$ cat config.mk
export PLATFORM = ihp-sg13g2
export DESIGN_NAME = func_sweep_flat
export DESIGN_NICKNAME = d
export VERILOG_FILES = /design/src/rtl/func_sweep_pkg.sv /design/src/rtl/func_sweep_if.sv /design/src/rtl/func_sweep_hold_ctr.sv /design/src/rtl/func_sweep.sv /design/src/flat_wrapper.sv
export SDC_FILE = /design/constraint.sdc
export NUM_CORES = 1
export LEC_CHECK = 0
export BUFFER_PORTS_ARGS = -buffer_cell sg13g2_buf_2
export CORE_MARGIN = 24
export CORE_UTILIZATION = 30
export CTS_BUF_LIST = sg13g2_buf_16
export DETAILED_ROUTE_END_ITERATION = 7
export PLACE_DENSITY = 0.5
export SYNTH_ARGS = -nofsm -noshare
export SYNTH_HDL_FRONTEND = slang
export SYNTH_SLANG_ARGS = --single-unit
export TNS_END_PERCENT = 100
$ cat constraint.sdc
create_clock -name clk -period 1.8 [get_ports clk]
set_clock_uncertainty 0.15 [all_clocks]
set_input_delay 0.36 -clock clk [delete_from_list [all_inputs] [get_ports clk]]
set_output_delay 0.36 -clock clk [all_outputs]
set_load 0.01 [all_outputs]
$ cat src/rtl/func_sweep_pkg.sv
// Shared types and sizing helpers for the truth-table sweeper.
package func_sweep_pkg;

  typedef enum logic [1:0] {
    S_IDLE  = 2'd0,
    S_DRIVE = 2'd1,
    S_WAIT  = 2'd2,
    S_DONE  = 2'd3
  } state_t;

  // Number of input vectors swept for a given input width.
  function automatic int nv_of(input int n_in);
    return 1 << n_in;
  endfunction

  // Width of the hold counter; at least one bit even when HOLD is 1.
  function automatic int ctr_w(input int hold);
    return (hold > 1) ? $clog2(hold) : 1;
  endfunction

endpackage

$ cat src/rtl/func_sweep_if.sv
// Command, stimulus and result signals between a sweep controller and the sweeper.
interface func_sweep_if #(
  parameter int N_IN  = 3,
  parameter int N_OUT = 1
);
  import func_sweep_pkg::*;

  localparam int NV = nv_of(N_IN);

  logic                  start;
  logic                  step_mode;
  logic                  step;
  logic [N_OUT-1:0]      f_in;
  logic [NV*N_OUT-1:0]   expect_tbl;
  logic [N_IN-1:0]       vec_out;
  logic                  vec_valid;
  logic [NV*N_OUT-1:0]   table_out;
  logic [N_IN:0]         mismatch_cnt;
  logic [N_IN-1:0]       first_fail;
  logic                  fail;
  logic                  busy;
  logic                  done;

  modport master (
    output start, step_mode, step, f_in, expect_tbl,
    input  vec_out, vec_valid, table_out, mismatch_cnt, first_fail, fail, busy, done
  );

  modport slave (
    input  start, step_mode, step, f_in, expect_tbl,
    output vec_out, vec_valid, table_out, mismatch_cnt, first_fail, fail, busy, done
  );

endinterface

$ cat src/rtl/func_sweep_hold_ctr.sv
// Counts the cycles a vector has been held; last flags the capture cycle.
module func_sweep_hold_ctr
  import func_sweep_pkg::*;
#(
  parameter int HOLD = 2
) (
  input  logic clk,
  input  logic rst_n,
  input  logic clr,
  input  logic en,
  output logic last
);

  localparam int            CW       = ctr_w(HOLD);
  localparam logic [CW-1:0] LAST_VAL = CW'(HOLD - 1);

  logic [CW-1:0] cnt;

  // Clear wins over count so a capture restarts the hold window at zero.
  always_ff @(posedge clk or negedge rst_n) begin
    if (!rst_n) begin
      cnt <= '0;
    end else if (clr) begin
      cnt <= '0;
    end else if (en) begin
      cnt <= cnt + 1'b1;
    end
  end

  assign last = (cnt == LAST_VAL);

endmodule

$ cat src/rtl/func_sweep.sv
// Exhaustive truth-table sweeper: drives every input vector, captures and
// compares the response against an expected table.
module func_sweep
  import func_sweep_pkg::*;
#(
  parameter int N_IN  = 3,
  parameter int N_OUT = 1,
  parameter int HOLD  = 2
) (
  input  logic         clk,
  input  logic         rst_n,
  func_sweep_if.slave  bus
);

  localparam int            NV       = nv_of(N_IN);
  localparam int            IW       = N_IN + 1;
  localparam logic [IW-1:0] LAST_IDX = IW'(NV - 1);
  localparam logic [IW-1:0] CNT_MAX  = IW'(NV);

  state_t              state;
  state_t              state_nxt;
  logic [IW-1:0]       idx;
  logic                single_step;
  logic                accept;
  logic                capture;
  logic                advance;
  logic                hold_last;
  logic                active;
  int                  slot;
  logic [N_OUT-1:0]    exp_slot;
  logic                slot_bad;
  logic [NV*N_OUT-1:0] cap_tbl;
  logic [IW-1:0]       mis_cnt;
  logic [N_IN-1:0]     first_idx;
  logic                fail_flag;

  func_sweep_hold_ctr #(.HOLD(HOLD)) u_hold (
    .clk   (clk),
    .rst_n (rst_n),
    .clr   (accept | capture),
    .en    (state == S_DRIVE),
    .last  (hold_last)
  );

  // State register.
  always_ff @(posedge clk or negedge rst_n) begin
    if (!rst_n) begin
      state <= S_IDLE;
    end else begin
      state <= state_nxt;
    end
  end

  // Next-state logic plus the accept/capture/advance strobes that steer the datapath.
  always_comb begin
    state_nxt = state;
    accept    = 1'b0;
    capture   = 1'b0;
    advance   = 1'b0;
    unique case (state)
      S_IDLE, S_DONE: begin
        if (bus.start) begin
          accept    = 1'b1;
          state_nxt = S_DRIVE;
        end
      end
      S_DRIVE: begin
        if (hold_last) begin
          capture = 1'b1;
          if (idx == LAST_IDX) begin
            state_nxt = S_DONE;
          end else if (!single_step) begin
            advance = 1'b1;
          end else begin
            state_nxt = S_WAIT;
          end
        end
      end
      S_WAIT: begin
        // A start arriving together with step is ignored here; only step matters.
        if (bus.step) begin
          advance   = 1'b1;
          state_nxt = S_DRIVE;
        end
      end
      default: state_nxt = S_IDLE;
    endcase
  end

  // Select the expected slot for the vector currently on the DUT.
  always_comb begin
    slot     = int'(idx[N_IN-1:0]);
    exp_slot = bus.expect_tbl[slot*N_OUT +: N_OUT];
    slot_bad = (bus.f_in != exp_slot);
  end

  // Vector index, mode latch, captured table and mismatch bookkeeping.
  always_ff @(posedge clk or negedge rst_n) begin
    if (!rst_n) begin
      idx         <= '0;
      single_step <= 1'b0;
      cap_tbl     <= '0;
      mis_cnt     <= '0;
      first_idx   <= '0;
      fail_flag   <= 1'b0;
    end else if (accept) begin
      idx         <= '0;
      single_step <= bus.step_mode;
      cap_tbl     <= '0;
      mis_cnt     <= '0;
      first_idx   <= '0;
      fail_flag   <= 1'b0;
    end else begin
      if (capture) begin
        cap_tbl[slot*N_OUT +: N_OUT] <= bus.f_in;
        if (slot_bad) begin
          if (mis_cnt != CNT_MAX) begin
            mis_cnt <= mis_cnt + 1'b1;
          end
          if (!fail_flag) begin
            first_idx <= idx[N_IN-1:0];
            fail_flag <= 1'b1;
          end
        end
      end
      if (advance) begin
        idx <= idx + 1'b1;
      end
    end
  end

  assign active           = (state == S_DRIVE) || (state == S_WAIT);
  assign bus.vec_out      = active ? idx[N_IN-1:0] : '0;
  assign bus.vec_valid    = active;
  assign bus.busy         = active;
  assign bus.done         = (state == S_DONE);
  assign bus.table_out    = cap_tbl;
  assign bus.mismatch_cnt = mis_cnt;
  assign bus.first_fail   = first_idx;
  assign bus.fail         = fail_flag;

endmodule
$ cat src/flat_wrapper.sv
// flat-port wrapper written by rule: the top's interface ports become plain ports
module func_sweep_flat import func_sweep_pkg::*;
#(
  parameter int N_IN  = 3,
  parameter int N_OUT = 1,
  parameter int HOLD  = 2
)
  (clk, rst_n, bus_start, bus_step_mode, bus_step, bus_f_in, bus_expect_tbl, bus_vec_out, bus_vec_valid, bus_table_out, bus_mismatch_cnt, bus_first_fail, bus_fail, bus_busy, bus_done);
  func_sweep_if #(.N_IN(N_IN), .N_OUT(N_OUT)) bus_i ();
  input  logic clk;
  input  logic rst_n;
  input wire logic [$bits(bus_i.start)-1:0] bus_start;
  input wire logic [$bits(bus_i.step_mode)-1:0] bus_step_mode;
  input wire logic [$bits(bus_i.step)-1:0] bus_step;
  input wire logic [$bits(bus_i.f_in)-1:0] bus_f_in;
  input wire logic [$bits(bus_i.expect_tbl)-1:0] bus_expect_tbl;
  output wire logic [$bits(bus_i.vec_out)-1:0] bus_vec_out;
  output wire logic [$bits(bus_i.vec_valid)-1:0] bus_vec_valid;
  output wire logic [$bits(bus_i.table_out)-1:0] bus_table_out;
  output wire logic [$bits(bus_i.mismatch_cnt)-1:0] bus_mismatch_cnt;
  output wire logic [$bits(bus_i.first_fail)-1:0] bus_first_fail;
  output wire logic [$bits(bus_i.fail)-1:0] bus_fail;
  output wire logic [$bits(bus_i.busy)-1:0] bus_busy;
  output wire logic [$bits(bus_i.done)-1:0] bus_done;
  assign bus_i.start = bus_start;
  assign bus_i.step_mode = bus_step_mode;
  assign bus_i.step = bus_step;
  assign bus_i.f_in = bus_f_in;
  assign bus_i.expect_tbl = bus_expect_tbl;
  assign bus_vec_out = bus_i.vec_out;
  assign bus_vec_valid = bus_i.vec_valid;
  assign bus_table_out = bus_i.table_out;
  assign bus_mismatch_cnt = bus_i.mismatch_cnt;
  assign bus_first_fail = bus_i.first_fail;
  assign bus_fail = bus_i.fail;
  assign bus_busy = bus_i.busy;
  assign bus_done = bus_i.done;
  func_sweep #(.N_IN(N_IN), .N_OUT(N_OUT), .HOLD(HOLD)) u_core (.clk(clk), .rst_n(rst_n), .bus(bus_i));
endmodule
# Word level (Yosys, flattened, before mapping)
# Cells that the tools add are included.
# Widths: inputs -> output; s select.
[classes] n_bitwise=1 reduce_logical=13 n_shift=1 muxes=36 add_sub_neg=3 order_cmp=2 eq_ne=11
[ops] cell="$mux 4" n=6
[ops] cell="$mux 8" n=2
[ops] cell="$mux 3" n=5
[ops] cell="$mux 1" n=14
[ops] cell="$mux 2" n=5
[ops] cell="$reduce_bool 2->1" n=5
[ops] cell="$add 4x1->4 const B" n=2
[ops] cell="$bwmux 8" n=1
[ops] cell="$shiftx 8x4->1" n=1
[ops] cell="$pmux 2 s3" n=1
[ops] cell="$reduce_and 3->1" n=2
[ops] cell="$eq 2x2->1 const B" n=2
[ops] cell="$eq 4x3->1 const B" n=1
[ops] cell="$lt 3x4->1 const B" n=1
[ops] cell="$ne 2x1->1 const B" n=2
[ops] cell="$ne 2x2->1 const B" n=2
[ops] cell="$ne 4x4->1 const B" n=1
[ops] cell="$reduce_and 4->1" n=1
[ops] cell="$demux 1 s3" n=1
[ops] cell="$ge 3x1->1 const B" n=1
[ops] cell="$ne 3x1->1 const B" n=1
[ops] cell="$eq 2x1->1 const B" n=1
[ops] cell="$logic_not 2->1" n=1
[ops] cell="$pmux 1 s2" n=1
[ops] cell="other kinds (7)" n=7
[word_totals] ff_bits=24 elab_cells=75 out_inout_bits=22

# Logic depth before layout (Yosys ltp)
# Gate-level depths: netlist (run 1).
[depth] word_depth=7 ltp_mapped=7 mapped_depth_nobuf=5

# Cells and area by module
# A second synthesis (run 1) with hierarchy kept.
[hier_totals] cells_unflattened=179 hier_area_um2=2770.4
[modules_own_cells] mod="func_sweep" cells_each=176 n_inst=1 seq_area_each_um2=1126.7 area_per_inst_um2=2699.6
[modules_own_cells] mod="func_sweep_hold_ctr" cells_each=3 n_inst=1 seq_area_each_um2=49.0 area_per_inst_um2=70.8

# Worst setup path before layout (run 1)
# Ideal clock, no wire load.
[synth_path] path_kind="input to register" from="input bus_start" to="register u_core.mis_cnt[1] (netlist: u_core.bus.mismatch_cnt[1])" required_time_ns=1.532 stages=6 slack_ns=0.453 setup_time_ns=0.118 n_path_buf=1 t_arrival_ns=1.079 path_cell_list="buf_4 -> nand2b_2 -> and2_2 -> o21ai_1 -> and4_1 -> mux2_1"
[synth_between] elab_chain_cells=4
[synth_rtl] item="from (decl)" line="flat_wrapper.sv:12" source="input wire logic [$bits(bus_i.start)-1:0] bus_start;"
[synth_rtl] item="$mux 1 *" line="func_sweep.sv:62" source="if (bus.start) begin"
[synth_rtl] item="$mux 1 *" line="func_sweep.sv:60" source="unique case (state)"
[synth_rtl] item="$reduce_bool 2->1 (no source line)"
[synth_rtl] item="$reduce_and 3->1 (no source line)"
[synth_rtl] item="to (signal assigned)" line="func_sweep.sv:118" source="mis_cnt <= mis_cnt + 1'b1;"
[synth_rtl] item="to (decl)" line="func_sweep.sv:33" source="logic [IW-1:0] mis_cnt;"
# Every way passes the cells marked *; elsewhere a longest branch is shown, timed or not.
# A chain may end at the register's enable or synchronous reset.

# Worst setup path in the final report (run 1)
[layout_path] from="register u_core.state[1]" to="output bus_vec_out[1]"
[layout_between] elab_chain_cells=3
[layout_rtl] item="from (decl)" line="func_sweep.sv:20" source="state_t state;"
[layout_rtl] item="from (signal assigned)" line="func_sweep.sv:50" source="state <= state_nxt;"
[layout_rtl] item="$eq 2x1->1 / $eq 2x2->1 (equally long branches)" line="func_sweep.sv:132" source="assign active = (state == S_DRIVE) || (state == S_WAIT);"
[layout_rtl] item="$logic_or 1x1->1 *" line="func_sweep.sv:132"
[layout_rtl] item="$mux 3 *" line="func_sweep.sv:133" source="assign bus.vec_out = active ? idx[N_IN-1:0] : '0;"
[layout_rtl] item="to (decl)" line="flat_wrapper.sv:17" source="output wire logic [$bits(bus_i.vec_out)-1:0] bus_vec_out;"
# Marked as above.

==> results of run 1 <==
==> metrics by stage <==
stage                     utilization  cells
after floorplan                     -    178
after global placement          0.353    217
after detailed placement        0.353    217
after CTS                       0.379    222
after global routing            0.379    222
final                           0.379    222
==> state kept, by name, indices dropped and copies added, names as in the netlist <==
name and flops:
u_core.idx 4, u_core.bus.mismatch_cnt 4, u_core.state 2, u_core.bus.first_fail 3, u_core.single_step 1, u_core.bus.table_out 8
u_core.bus.fail 1, u_core.u_hold.last 1
==> routing by layer <==
| metal | vias to the layer above | global-route usage | wire [um] |
|---|---|---|---|
| Metal1 | 732 | - | - |
| Metal2 | 635 | 0.0857 | 2870 |
| Metal3 | 13 | 0.0773 | 3140 |
| Metal4 | 0 | 0 | 41 |
| Metal5 | - | 0 | 0 |
==> worst paths after layout <==
| kind | from | endpoint | slack [ns] |
|---|---|---|---|
| setup reg to reg | u_core.state[1] | u_core.idx[1] | 0.33 |
| max in group asynchronous | rst_n | u_core.bus.first_fail[2] | 0.78 |
| hold reg to reg | u_core.idx[3] | u_core.idx[3] | 0.14 |
| setup / recovery | u_core.state[1] | bus_vec_out[1] | 0.28 |
| hold / removal | u_core.idx[3] | u_core.idx[3] | 0.14 |
| min in group asynchronous | rst_n | u_core.bus.table_out[1] | 0.31 |
==> worst min-delay path: cells and delay by family (launching register included) <==
kind | cells | cell delay [ns]
DFF | 1 | 0.18
AOI/OAI and AO/OA | 2 | 0.08
==> cell families after synthesis <==
| group | synth area share |
|---|---|
| flops | 0.424 |
| compound gates | 0.117 |
| buf+inv | 0.0616 |
| xor+xnor | 0.00524 |
| mux | 0.113 |
| simple gates | 0.279 |
==> placed cells by master, fill, tap and decap left out, types with 2 or more instances in the layout <==
master / instances
sg13g2_buf_2: 37
sg13g2_dfrbpq_1: 24
sg13g2_nand2_1: 19
sg13g2_o21ai_1: 18
sg13g2_nand3_1: 16
sg13g2_mux2_1: 13
sg13g2_a21oi_1: 12
sg13g2_buf_1: 12
sg13g2_and2_1: 11
sg13g2_nand2b_1: 11
sg13g2_inv_1: 10
sg13g2_nor3_1: 6
sg13g2_buf_16: 5
sg13g2_nor2_1: 4
sg13g2_or4_1: 3
sg13g2_nor4_1: 3
sg13g2_or2_1: 2
sg13g2_mux4_1: 2
sg13g2_a221oi_1: 2
sg13g2_or3_1: 2
==> synth_stat cells, drive strengths merged <==
| cell type | number | area [sq um] |
|---|---|---|
| a21o | 1 | 12.7 |
| a21oi | 12 | 109 |
| a221oi | 2 | 29.0 |
| a22oi | 1 | 10.8 |
| and2 | 12 | 111 |
| and3 | 1 | 12.7 |
| and4 | 1 | 14.5 |
| buf | 10 | 116 |
| dfrbpq | 24 | 1180 |
| inv | 10 | 54.4 |
| mux2 | 13 | 236 |
| mux4 | 2 | 76.2 |
| nand2 | 19 | 138 |
| nand2b | 12 | 114 |
| nand3 | 16 | 145 |
| nand3b | 1 | 12.7 |
| nor2 | 4 | 29.0 |
| nor2b | 2 | 21.8 |
| nor3 | 6 | 54.4 |
| nor4 | 3 | 32.7 |
| o21ai | 18 | 163 |
| or2 | 2 | 18.1 |
| or3 | 2 | 25.4 |
| or4 | 3 | 43.5 |
| xnor2 | 1 | 14.5 |
==> cell type report <==
class / count / area [sq um]
multi-input combinational: 134 / 1420
inverter: 10 / 54.4
clock buffer: 5 / 227
sequential: 24 / 1180
fill: 586 / 5410
timing repair buffer: 49 / 423
==> power by group through the flow <==
stage	Sequential [uW]	Combinational [uW]	Clock, uW
5_1_grt	1190	1290	594
6_report	1170	1130	566
4_1_cts	1170	1150	574
3_3_place_gp	1180	1150	0
3_5_place_dp	1170	1150	0
2_1_floorplan	1160	795	0
==> metrics.txt, run 1 <==
# TYPE chip_impl_metric gauge
chip_impl_metric{name="clock_latency",unit="ns"} 0.13
chip_impl_metric{name="synthesis.area_per_instance",unit="sq um"} 15.6
chip_impl_metric{name="num_vias",unit=""} 1380
chip_impl_metric{name="comb_power_share",unit=""} 0.396
chip_impl_metric{name="initial_utilization",unit=""} 0.318
chip_impl_metric{name="finalWorstPathRequiredPeriod",unit="ns"} 1.52
chip_impl_metric{name="first_iter_violations",unit=""} 36
chip_impl_metric{name="grt_first_pass_wirelength",unit="mm"} 9.76
chip_impl_metric{name="drt_first_pass_iters",unit=""} 4
chip_impl_metric{name="drv_fanout",unit=""} 0
chip_impl_metric{name="layout.cell_area.non_filler",unit="sq um"} 3300
chip_impl_metric{name="drv_slew",unit=""} 0
chip_impl_metric{name="internal_power",unit="uW"} 1980
chip_impl_metric{name="synth-seq-cells",unit=""} 24
chip_impl_metric{name="ys_seq_area_frac",unit=""} 0.424
chip_impl_info{name="setup.worst_path.class",value="flop to primary output"} 1
chip_impl_info{name="run_status",value="completed"} 1
chip_impl_metric{name="floorplan.die.height",unit="um"} 144
chip_impl_metric{name="hold_viol_final",unit=""} 0
chip_impl_metric{name="antennaDiodeCount",unit=""} 0
chip_impl_metric{name="globalRouteOverflowTotal",unit=""} 0
chip_impl_metric{name="fmaxAchievable",unit="GHz"} 0.658
chip_impl_metric{name="syn_inst",unit=""} 178
chip_impl_metric{name="netlist_area",unit="sq um"} 2770
chip_impl_info{name="crit_path_end_kind",value="primary output"} 1
chip_impl_metric{name="post_route_cells_drive_above_1_share",unit=""} 0.207
chip_impl_metric{name="power_density_of_the_placed_cells",unit="nW/um^2"} 867
chip_impl_metric{name="timing.critical_path.fanout_max",unit=""} 7
chip_impl_metric{name="routed_wire_length_per_instance",unit="um"} 27.3
chip_impl_metric{name="ioPinCount",unit=""} 36
chip_impl_metric{name="power.switching",unit="uW"} 889
chip_impl_metric{name="dpl-instance-area",unit="sq um"} 3080
chip_impl_info{name="worstPathCellList",value="xnor2_1 > inv_1 > and2_1 > buf_2"} 1
chip_impl_metric{name="clk_path_buf_depth",unit=""} 2
chip_impl_metric{name="post-cts-setup-buffer-count",unit=""} 0
chip_impl_metric{name="drc",unit=""} 0
chip_impl_metric{name="placement.io_buffers",unit=""} 35
chip_impl_metric{name="worst_path_largest_cell_delay",unit="ns"} 0.26
chip_impl_metric{name="coreArea",unit="sq um"} 8710
chip_impl_metric{name="gp_congestion",unit=""} 0.549
chip_impl_metric{name="critical_path_depth",unit=""} 4
chip_impl_info{name="grt_setup_unrepaired",value="false"} 1
chip_impl_metric{name="vdd.ir_drop.worst",unit="V"} 0.00434
chip_impl_metric{name="reg2regPathDepth",unit=""} 5
chip_impl_info{name="cpLargestDelayFamily",value="XOR/XNOR gates"} 1
chip_impl_metric{name="slew_at_the_pin_closest_to_its_max_slew_limit",unit="ns"} 0.261
chip_impl_metric{name="postLayoutSetupSlackWorst",unit="ns"} 0.280
chip_impl_metric{name="die_area",unit="sq um"} 20800
chip_impl_metric{name="total_power_consumption_of_the_routed_design",unit="uW"} 2870
chip_impl_metric{name="post_cts_resize_count",unit=""} 0
chip_impl_info{name="cp_slowest_cell",value="sg13g2_xnor2_1"} 1
chip_impl_metric{name="drtAntennaViolNets",unit=""} 0
chip_impl_metric{name="timing.final.crit_share",unit=""} 0.845
chip_impl_metric{name="sequentialPowerShare",unit=""} 0.407
chip_impl_metric{name="hold_ws",unit="ns"} 0.143
chip_impl_metric{name="cts_hold_repair.buffers",unit=""} 0
chip_impl_metric{name="nNetsFinal",unit=""} 238
chip_impl_metric{name="ctsHtreeMaxLevel",unit=""} 2
chip_impl_metric{name="share_clk_of_total_power",unit=""} 0.198
chip_impl_info{name="cts_root_buffer",value="sg13g2_buf_16"} 1
chip_impl_metric{name="gr-usage-all-layers",unit=""} 0.0406
chip_impl_metric{name="rows",unit=""} 24
chip_impl_info{name="cp_startpoint_kind",value="flop"} 1
chip_impl_metric{name="timing.max_slew.rel_slack",unit=""} 0.896
chip_impl_info{name="holdCritPathClass",value="flop to flop"} 1
chip_impl_metric{name="critical_path_buf_inv_count",unit=""} 2
chip_impl_metric{name="via_count_of_the_first_global_routing_pass",unit=""} 1512
chip_impl_metric{name="area_delta_synth_final",unit="%"} 19.3
chip_impl_metric{name="cts.reportedPaths.clkPinSlew",unit="ns"} 0.02
chip_impl_metric{name="setup-tns-final",unit="ns"} 0
chip_impl_info{name="cts_tree",value="done"} 1
chip_impl_metric{name="synthDistinctLibCells",unit=""} 31
chip_impl_metric{name="tapcell.inserted",unit=""} 0
chip_impl_metric{name="detail_route.wirelength",unit="mm"} 6.05
chip_impl_metric{name="number_of_violations_of_the_max_capacitance_limit",unit=""} 0
chip_impl_metric{name="worstPathRequired",unit="ns"} 1.29
chip_impl_metric{name="cp_data_arrival_time",unit="ns"} 1.01
chip_impl_metric{name="mappedNetlistNets",unit=""} 192
chip_impl_metric{name="whs_path_depth",unit=""} 2
chip_impl_metric{name="power.leakage",unit="uW"} 0.351
chip_impl_metric{name="maximum_number_of_pins_on_one_net_before_global_route_repair",unit=""} 9
chip_impl_metric{name="yosys_warnings",unit=""} 1
chip_impl_metric{name="timing.final.setup_violations",unit=""} 0
chip_impl_metric{name="number_of_antenna_violations_at_the_first_check_in_global_routing",unit=""} 0
chip_impl_metric{name="minimum_setup_slack_after_placement",unit="ns"} 0.285
chip_impl_metric{name="vias_per_cell",unit=""} 6.22
chip_impl_metric{name="numCtsBuffers",unit=""} 5
chip_impl_metric{name="numClockSinks",unit=""} 24
chip_impl_metric{name="detailed_place_hpwl",unit="mm"} 4.79
chip_impl_metric{name="switching_share",unit=""} 0.310
chip_impl_metric{name="die_width",unit="um"} 144
No activity file was read; power rests on OpenSTA's default activity.
==> inputs of run 2 (changes only) <==
PLACE_DENSITY = 0.52   (was 0.5)
clock period = 1.3 ns   (was 1.8 ns; I/O delays follow)
==> metrics.txt, run 2 (synthesis gave the netlist of run 1 again) <==
# TYPE chip_impl_metric gauge
chip_impl_info{name="run_status",value="completed"} 1
chip_impl_metric{name="via_count_of_the_first_global_routing_pass",unit=""} 1601
chip_impl_metric{name="largest_register_ffs",unit=""} 8
chip_impl_metric{name="num_vias",unit=""} 1482
chip_impl_metric{name="postLayoutSetupSlackWorst",unit="ns"} 0.00518
chip_impl_info{name="grt_setup_unrepaired",value="true"} 1
chip_impl_metric{name="gr-usage-all-layers",unit=""} 0.0421
chip_impl_metric{name="rows",unit=""} 24
chip_impl_metric{name="floorplan.die.height",unit="um"} 144
chip_impl_metric{name="tapcell.inserted",unit=""} 0
chip_impl_metric{name="metal3RoutedLength",unit="mm"} 3.13
chip_impl_info{name="crit_path_end_kind",value="flop"} 1
chip_impl_metric{name="hold_ws",unit="ns"} 0.152
chip_impl_metric{name="globalRouteOverflowTotal",unit=""} 0
chip_impl_metric{name="detail_route.wirelength",unit="mm"} 6.26
chip_impl_metric{name="drc",unit=""} 0
chip_impl_info{name="holdCritPathClass",value="flop to flop"} 1
chip_impl_metric{name="clk_path_buf_depth",unit=""} 2
chip_impl_metric{name="drv_fanout",unit=""} 0
chip_impl_metric{name="metal2Wirelength",unit="mm"} 3.01
chip_impl_metric{name="nNetsFinal",unit=""} 270
chip_impl_metric{name="worst_path_largest_cell_delay",unit="ns"} 0.25
chip_impl_metric{name="slew_at_the_pin_closest_to_its_max_slew_limit",unit="ns"} 0.228
chip_impl_metric{name="area_delta_synth_final",unit="%"} 30.3
chip_impl_metric{name="timing.final.setup_violations",unit=""} 0
chip_impl_metric{name="number_of_antenna_violations_at_the_first_check_in_global_routing",unit=""} 0
chip_impl_metric{name="ioPinCount",unit=""} 36
chip_impl_metric{name="numCtsBuffers",unit=""} 5
chip_impl_metric{name="detailroute.wirelength.metal4",unit="um"} 123
chip_impl_metric{name="cp_data_arrival_time",unit="ns"} 1.16
chip_impl_metric{name="worstPathRequired",unit="ns"} 1.17
chip_impl_metric{name="number_of_violations_of_the_max_capacitance_limit",unit=""} 0
chip_impl_metric{name="timing.max_slew.rel_slack",unit=""} 0.909
chip_impl_metric{name="gp_congestion",unit=""} 0.508
chip_impl_metric{name="drtAntennaViolNets",unit=""} 0
chip_impl_info{name="leading_cell_type_in_the_layout_fill_and_taps_excluded",value="sg13g2_buf_2"} 1
chip_impl_metric{name="critical_path_buf_inv_count",unit=""} 0
chip_impl_metric{name="coreArea",unit="sq um"} 8710
chip_impl_metric{name="setup-tns-final",unit="ns"} 0
chip_impl_metric{name="post_route_cells_drive_above_1_share",unit=""} 0.244
chip_impl_metric{name="die_width",unit="um"} 144
chip_impl_metric{name="initial_utilization",unit=""} 0.318
chip_impl_metric{name="detailed_place_hpwl",unit="mm"} 5.03
chip_impl_metric{name="fmaxAchievable",unit="GHz"} 0.772
chip_impl_metric{name="die_area",unit="sq um"} 20800
chip_impl_info{name="cts_root_buffer",value="sg13g2_buf_16"} 1
chip_impl_metric{name="numClockSinks",unit=""} 24
chip_impl_metric{name="clock_latency",unit="ns"} 0.13
chip_impl_info{name="worstPathCellList",value="mux4_1 > mux2_2 > o21ai_1 > and4_1 > mux2_1"} 1
chip_impl_metric{name="power_density_of_the_placed_cells",unit="nW/um^2"} 1180
chip_impl_metric{name="ctsHtreeMaxLevel",unit=""} 2
chip_impl_info{name="cts_tree",value="done"} 1
chip_impl_info{name="cp_startpoint_kind",value="flop"} 1
chip_impl_metric{name="first_iter_violations",unit=""} 108
chip_impl_metric{name="routed_wire_length_per_instance",unit="um"} 24.6
chip_impl_metric{name="timing.final.crit_share",unit=""} 0.996
chip_impl_metric{name="drt_first_pass_iters",unit=""} 4
chip_impl_metric{name="drv_slew",unit=""} 0
chip_impl_metric{name="power.leakage",unit="uW"} 0.337
chip_impl_metric{name="hold_viol_final",unit=""} 0
chip_impl_metric{name="finalWorstPathRequiredPeriod",unit="ns"} 1.29
chip_impl_metric{name="vias_per_cell",unit=""} 5.83
chip_impl_metric{name="timing.critical_path.fanout_max",unit=""} 5
chip_impl_metric{name="minimum_setup_slack_after_placement",unit="ns"} -0.0981
chip_impl_info{name="cpLargestDelayFamily",value="multiplexers"} 1
chip_impl_info{name="setup.worst_path.class",value="flop to flop"} 1
chip_impl_metric{name="placement.io_buffers",unit=""} 35
chip_impl_metric{name="antennaDiodeCount",unit=""} 0
chip_impl_metric{name="vdd.ir_drop.worst",unit="V"} 0.00721
chip_impl_metric{name="cts.reportedPaths.clkPinSlew",unit="ns"} 0.02
chip_impl_info{name="most-common-layout-cells",value="sg13g2_buf_2 (40), sg13g2_buf_1 (38), sg13g2_dfrbpq_1 (20)"} 1
chip_impl_metric{name="grt_first_pass_wirelength",unit="mm"} 10.1
chip_impl_metric{name="maximum_number_of_pins_on_one_net_before_global_route_repair",unit=""} 9
chip_impl_info{name="cp_slowest_cell",value="sg13g2_mux4_1"} 1
[run 2: cell types whose count changed in the layout (fill, tap and decap cells not counted), sizes merged]
cell  previous run  this run
buf             54        86
[run 2: stage by stage]
stage                     total power (uW)  utilization  instance area [sq um]  cells
final                                 4260        0.415                   3610    254
after detailed placement              3370        0.377                   3290    243
after CTS                             4220        0.407                   3550    249
after global placement                3370        0.377                   3290    243
after floorplan                       2710            -                   2770    178
after global routing                  4560        0.415                   3610    254
[run 2: power by group]
part	switching (uW)	internal [uW]	total, uW
registers	162	1450	1610
logic	921	951	1870
clock network	221	560	781
[run 2: worst reg2reg max path: stages (launching register included)]
cell and delay, ns:
sg13g2_dfrbpq_2 0.21, sg13g2_mux4_1 0.25, sg13g2_mux2_2 0.17, sg13g2_o21ai_1 0.11
sg13g2_and4_1 0.20, sg13g2_mux2_1 0.09
[run 2: cell type report]
type,instances,area (sq um)
inverters,10,56.2
clock buffers,5,227
fillers,557,5100
flip-flops and latches,24,1180
repair buffers,81,700
multi-input cells,134,1440
[run 2: final timing paths]
path,startpoint,endpoint,slack [ns],depth (start not counted)
setup / recovery,u_core.idx[0],u_core.bus.mismatch_cnt[1],0.005,5
setup reg to reg,u_core.idx[0],u_core.bus.mismatch_cnt[1],0.005,5
hold / removal,u_core.bus.table_out[1],u_core.bus.table_out[1],0.15,2
min in group asynchronous,rst_n,u_core.bus.table_out[1],0.22,1
max in group asynchronous,rst_n,u_core.u_hold.last,0.53,2
hold reg to reg,u_core.bus.table_out[1],u_core.bus.table_out[1],0.15,2
[run 2: repair_timing]
action	in CTS	in global routing
setup buffers	1	5
hold endpoints to repair	0	0
hold buffers	0	0
pin swaps	2	7
endpoints found under the setup margin	15	19
resized for setup	7	8
[run 2: metal layers]
layer	vias up	part of all wire	global-route usage
Metal5	-	0	0
Metal4	0	0.020	0
Metal3	28	0.50	0.0761
Metal2	657	0.48	0.0938
Metal1	797	-	-
==> inputs of run 3 (changes only) <==
CTS_CLUSTER_SIZE = 7   (was unset)
PLACE_DENSITY = 0.5   (was 0.52)
clock period = 1.6 ns   (was 1.3 ns; I/O delays follow)
==> metrics.txt, run 3 (synthesis gave the netlist of run 1 again) <==
# TYPE chip_impl_metric gauge
chip_impl_info{name="holdCritPathClass",value="flop to flop"} 1
chip_impl_metric{name="area_delta_synth_final",unit="%"} 20.5
chip_impl_metric{name="gp_congestion",unit=""} 0.536
chip_impl_metric{name="clock_latency",unit="ns"} 0.13
chip_impl_metric{name="routed_wire_length_per_instance",unit="um"} 26.7
chip_impl_metric{name="first_iter_violations",unit=""} 51
chip_impl_metric{name="tapcell.inserted",unit=""} 0
chip_impl_metric{name="minimum_setup_slack_after_placement",unit="ns"} 0.141
chip_impl_metric{name="nNetsFinal",unit=""} 243
chip_impl_metric{name="stdcell_count",unit=""} 227
chip_impl_metric{name="metal2Wirelength",unit="mm"} 2.92
chip_impl_metric{name="share_clk_of_total_power",unit=""} 0.195
chip_impl_metric{name="sequentialPowerShare",unit=""} 0.403
chip_impl_metric{name="post_cts_resize_count",unit=""} 0
chip_impl_metric{name="drv_slew",unit=""} 0
chip_impl_metric{name="timing.max_slew.rel_slack",unit=""} 0.906
chip_impl_metric{name="post_route_cells_drive_above_1_share",unit=""} 0.198
chip_impl_metric{name="clk_path_buf_depth",unit=""} 2
chip_impl_metric{name="switching_share",unit=""} 0.311
chip_impl_metric{name="placement.io_buffers",unit=""} 35
chip_impl_metric{name="die_area",unit="sq um"} 20800
chip_impl_metric{name="via_count_of_the_first_global_routing_pass",unit=""} 1505
chip_impl_metric{name="detailed_place_hpwl",unit="mm"} 4.87
chip_impl_metric{name="drv_fanout",unit=""} 0
chip_impl_metric{name="power.leakage",unit="uW"} 0.350
chip_impl_metric{name="detailroute.wirelength.metal4",unit="um"} 82
chip_impl_metric{name="drc",unit=""} 0
chip_impl_metric{name="ctsHtreeMaxLevel",unit=""} 2
chip_impl_metric{name="ioPinCount",unit=""} 36
chip_impl_metric{name="setup-tns-final",unit="ns"} 0
chip_impl_info{name="cts_root_buffer",value="sg13g2_buf_16"} 1
chip_impl_metric{name="internal_power",unit="uW"} 2240
chip_impl_metric{name="antennaDiodeCount",unit=""} 0
chip_impl_info{name="setup.worst_path.class",value="flop to primary output"} 1
chip_impl_metric{name="drt_first_pass_iters",unit=""} 4
chip_impl_metric{name="number_of_cells_after_detailed_placement",unit=""} 222
chip_impl_metric{name="numCtsBuffers",unit=""} 5
chip_impl_metric{name="cts_hold_repair.buffers",unit=""} 0
chip_impl_metric{name="drtAntennaViolNets",unit=""} 0
chip_impl_metric{name="detail_route.wirelength",unit="mm"} 6.06
chip_impl_info{name="cp_startpoint_kind",value="flop"} 1
chip_impl_metric{name="initial_utilization",unit=""} 0.318
chip_impl_metric{name="whs_path_depth",unit=""} 2
chip_impl_metric{name="multiInputGateArea",unit="sq um"} 1420
chip_impl_metric{name="rows",unit=""} 24
chip_impl_info{name="cts_tree",value="done"} 1
chip_impl_metric{name="timing.final.crit_share",unit=""} 0.916
chip_impl_metric{name="number_of_violations_of_the_max_capacitance_limit",unit=""} 0
chip_impl_metric{name="cts.reportedPaths.clkPinSlew",unit="ns"} 0.02
chip_impl_metric{name="ff_latch_area",unit="sq um"} 1180
chip_impl_info{name="grt_setup_unrepaired",value="false"} 1
chip_impl_info{name="maxUsedRoutingLayer",value="Metal4"} 1
chip_impl_metric{name="fillers",unit=""} 581
chip_impl_metric{name="finalWorstPathRequiredPeriod",unit="ns"} 1.47
chip_impl_metric{name="metal3RoutedLength",unit="mm"} 3.06
chip_impl_metric{name="globalRouteOverflowTotal",unit=""} 0
chip_impl_metric{name="fmaxAchievable",unit="GHz"} 0.682
chip_impl_metric{name="worstPathRequired",unit="ns"} 1.13
chip_impl_info{name="crit_path_end_kind",value="primary output"} 1
chip_impl_metric{name="comb_power_share",unit=""} 0.402
chip_impl_info{name="most-common-layout-cells",value="sg13g2_buf_2 (36), sg13g2_dfrbpq_1 (24), sg13g2_nand2_1 (19)"} 1
chip_impl_metric{name="power_density_of_the_placed_cells",unit="nW/um^2"} 973
chip_impl_metric{name="maximum_number_of_pins_on_one_net_before_global_route_repair",unit=""} 9
chip_impl_metric{name="floorplan.die.height",unit="um"} 144
chip_impl_metric{name="grt_first_pass_wirelength",unit="mm"} 9.60
chip_impl_metric{name="cp_data_arrival_time",unit="ns"} 1.00
chip_impl_info{name="leading_cell_type_in_the_layout_fill_and_taps_excluded",value="sg13g2_buf_2"} 1
chip_impl_metric{name="numClockSinks",unit=""} 24
chip_impl_metric{name="timing.final.setup_violations",unit=""} 0
chip_impl_metric{name="slew_at_the_pin_closest_to_its_max_slew_limit",unit="ns"} 0.235
chip_impl_metric{name="post-cts-setup-buffer-count",unit=""} 0
chip_impl_metric{name="vias_per_cell",unit=""} 6.24
chip_impl_metric{name="num_vias",unit=""} 1416
chip_impl_metric{name="timing.critical_path.fanout_max",unit=""} 8
chip_impl_metric{name="gr-usage-all-layers",unit=""} 0.0403
chip_impl_metric{name="vdd.ir_drop.worst",unit="V"} 0.00716
chip_impl_metric{name="hold_viol_final",unit=""} 0
chip_impl_metric{name="die_width",unit="um"} 144
chip_impl_metric{name="reg2regPathDepth",unit=""} 5
chip_impl_metric{name="coreArea",unit="sq um"} 8710
chip_impl_info{name="run_status",value="completed"} 1
chip_impl_metric{name="power.switching",unit="uW"} 1010
chip_impl_metric{name="largest_register_ffs",unit=""} 8
chip_impl_metric{name="postLayoutSetupSlackWorst",unit="ns"} 0.135
chip_impl_metric{name="number_of_antenna_violations_at_the_first_check_in_global_routing",unit=""} 0
-- run 3: cell types whose count changed in the layout (fill, tap and decap cells not counted), sizes merged --
cell  previous run  this run
buf             86        59
-- run 3: final timing paths --
path	start	to	slack (ns)
max	u_core.state[1]	bus_vec_out[2]	0.13
min	u_core.bus.first_fail[2]	u_core.bus.first_fail[2]	0.14
max reg2reg	u_core.state[1]	u_core.idx[1]	0.21
min reg2reg	u_core.bus.first_fail[2]	u_core.bus.first_fail[2]	0.14
max in group asynchronous	rst_n	u_core.state[1]	0.73
min in group asynchronous	rst_n	u_core.bus.table_out[1]	0.27
-- run 3: cell type report --
cell class	instances	area share
clock buffer	5	0.0679
inverter	10	0.0163
multi-input combinational	134	0.427
sequential	24	0.352
timing repair buffer	54	0.137
-- run 3: worst max-delay path, stage by stage, from the launching register on --
cell             delay (ns)
sg13g2_dfrbpq_1        0.25
sg13g2_xnor2_1         0.24
sg13g2_inv_1           0.17
sg13g2_and2_1          0.11
sg13g2_buf_2           0.08
-- run 3: power groups by stage --
stage,combinational [uW],clock [uW],sequential [uW]
2_1_floorplan,895,0,1300
3_3_place_gp,1320,0,1320
3_5_place_dp,1310,0,1320
4_1_cts,1320,647,1310
5_1_grt,1460,668,1340
6_report,1300,635,1310
-- run 3: per-stage QoR --
step | instance area [sq um] | utilization | hold slack (ns) | total power (uW)
final | 3340 | 0.383 | 0.144 | 3250
after CTS | 3340 | 0.383 | 0.147 | 3280
after floorplan | 2770 | - | 0.120 | 2200
after global placement | 3110 | 0.357 | 0.139 | 2640
after global routing | 3340 | 0.383 | 0.169 | 3470
after detailed placement | 3110 | 0.357 | 0.139 | 2630
-- run 3: per-layer routing --
metal	GRT usage	up-vias
Metal2	0.0900	659
Metal3	0.0728	17
Metal4	0	0
Metal5	0	-
Metal1	-	740
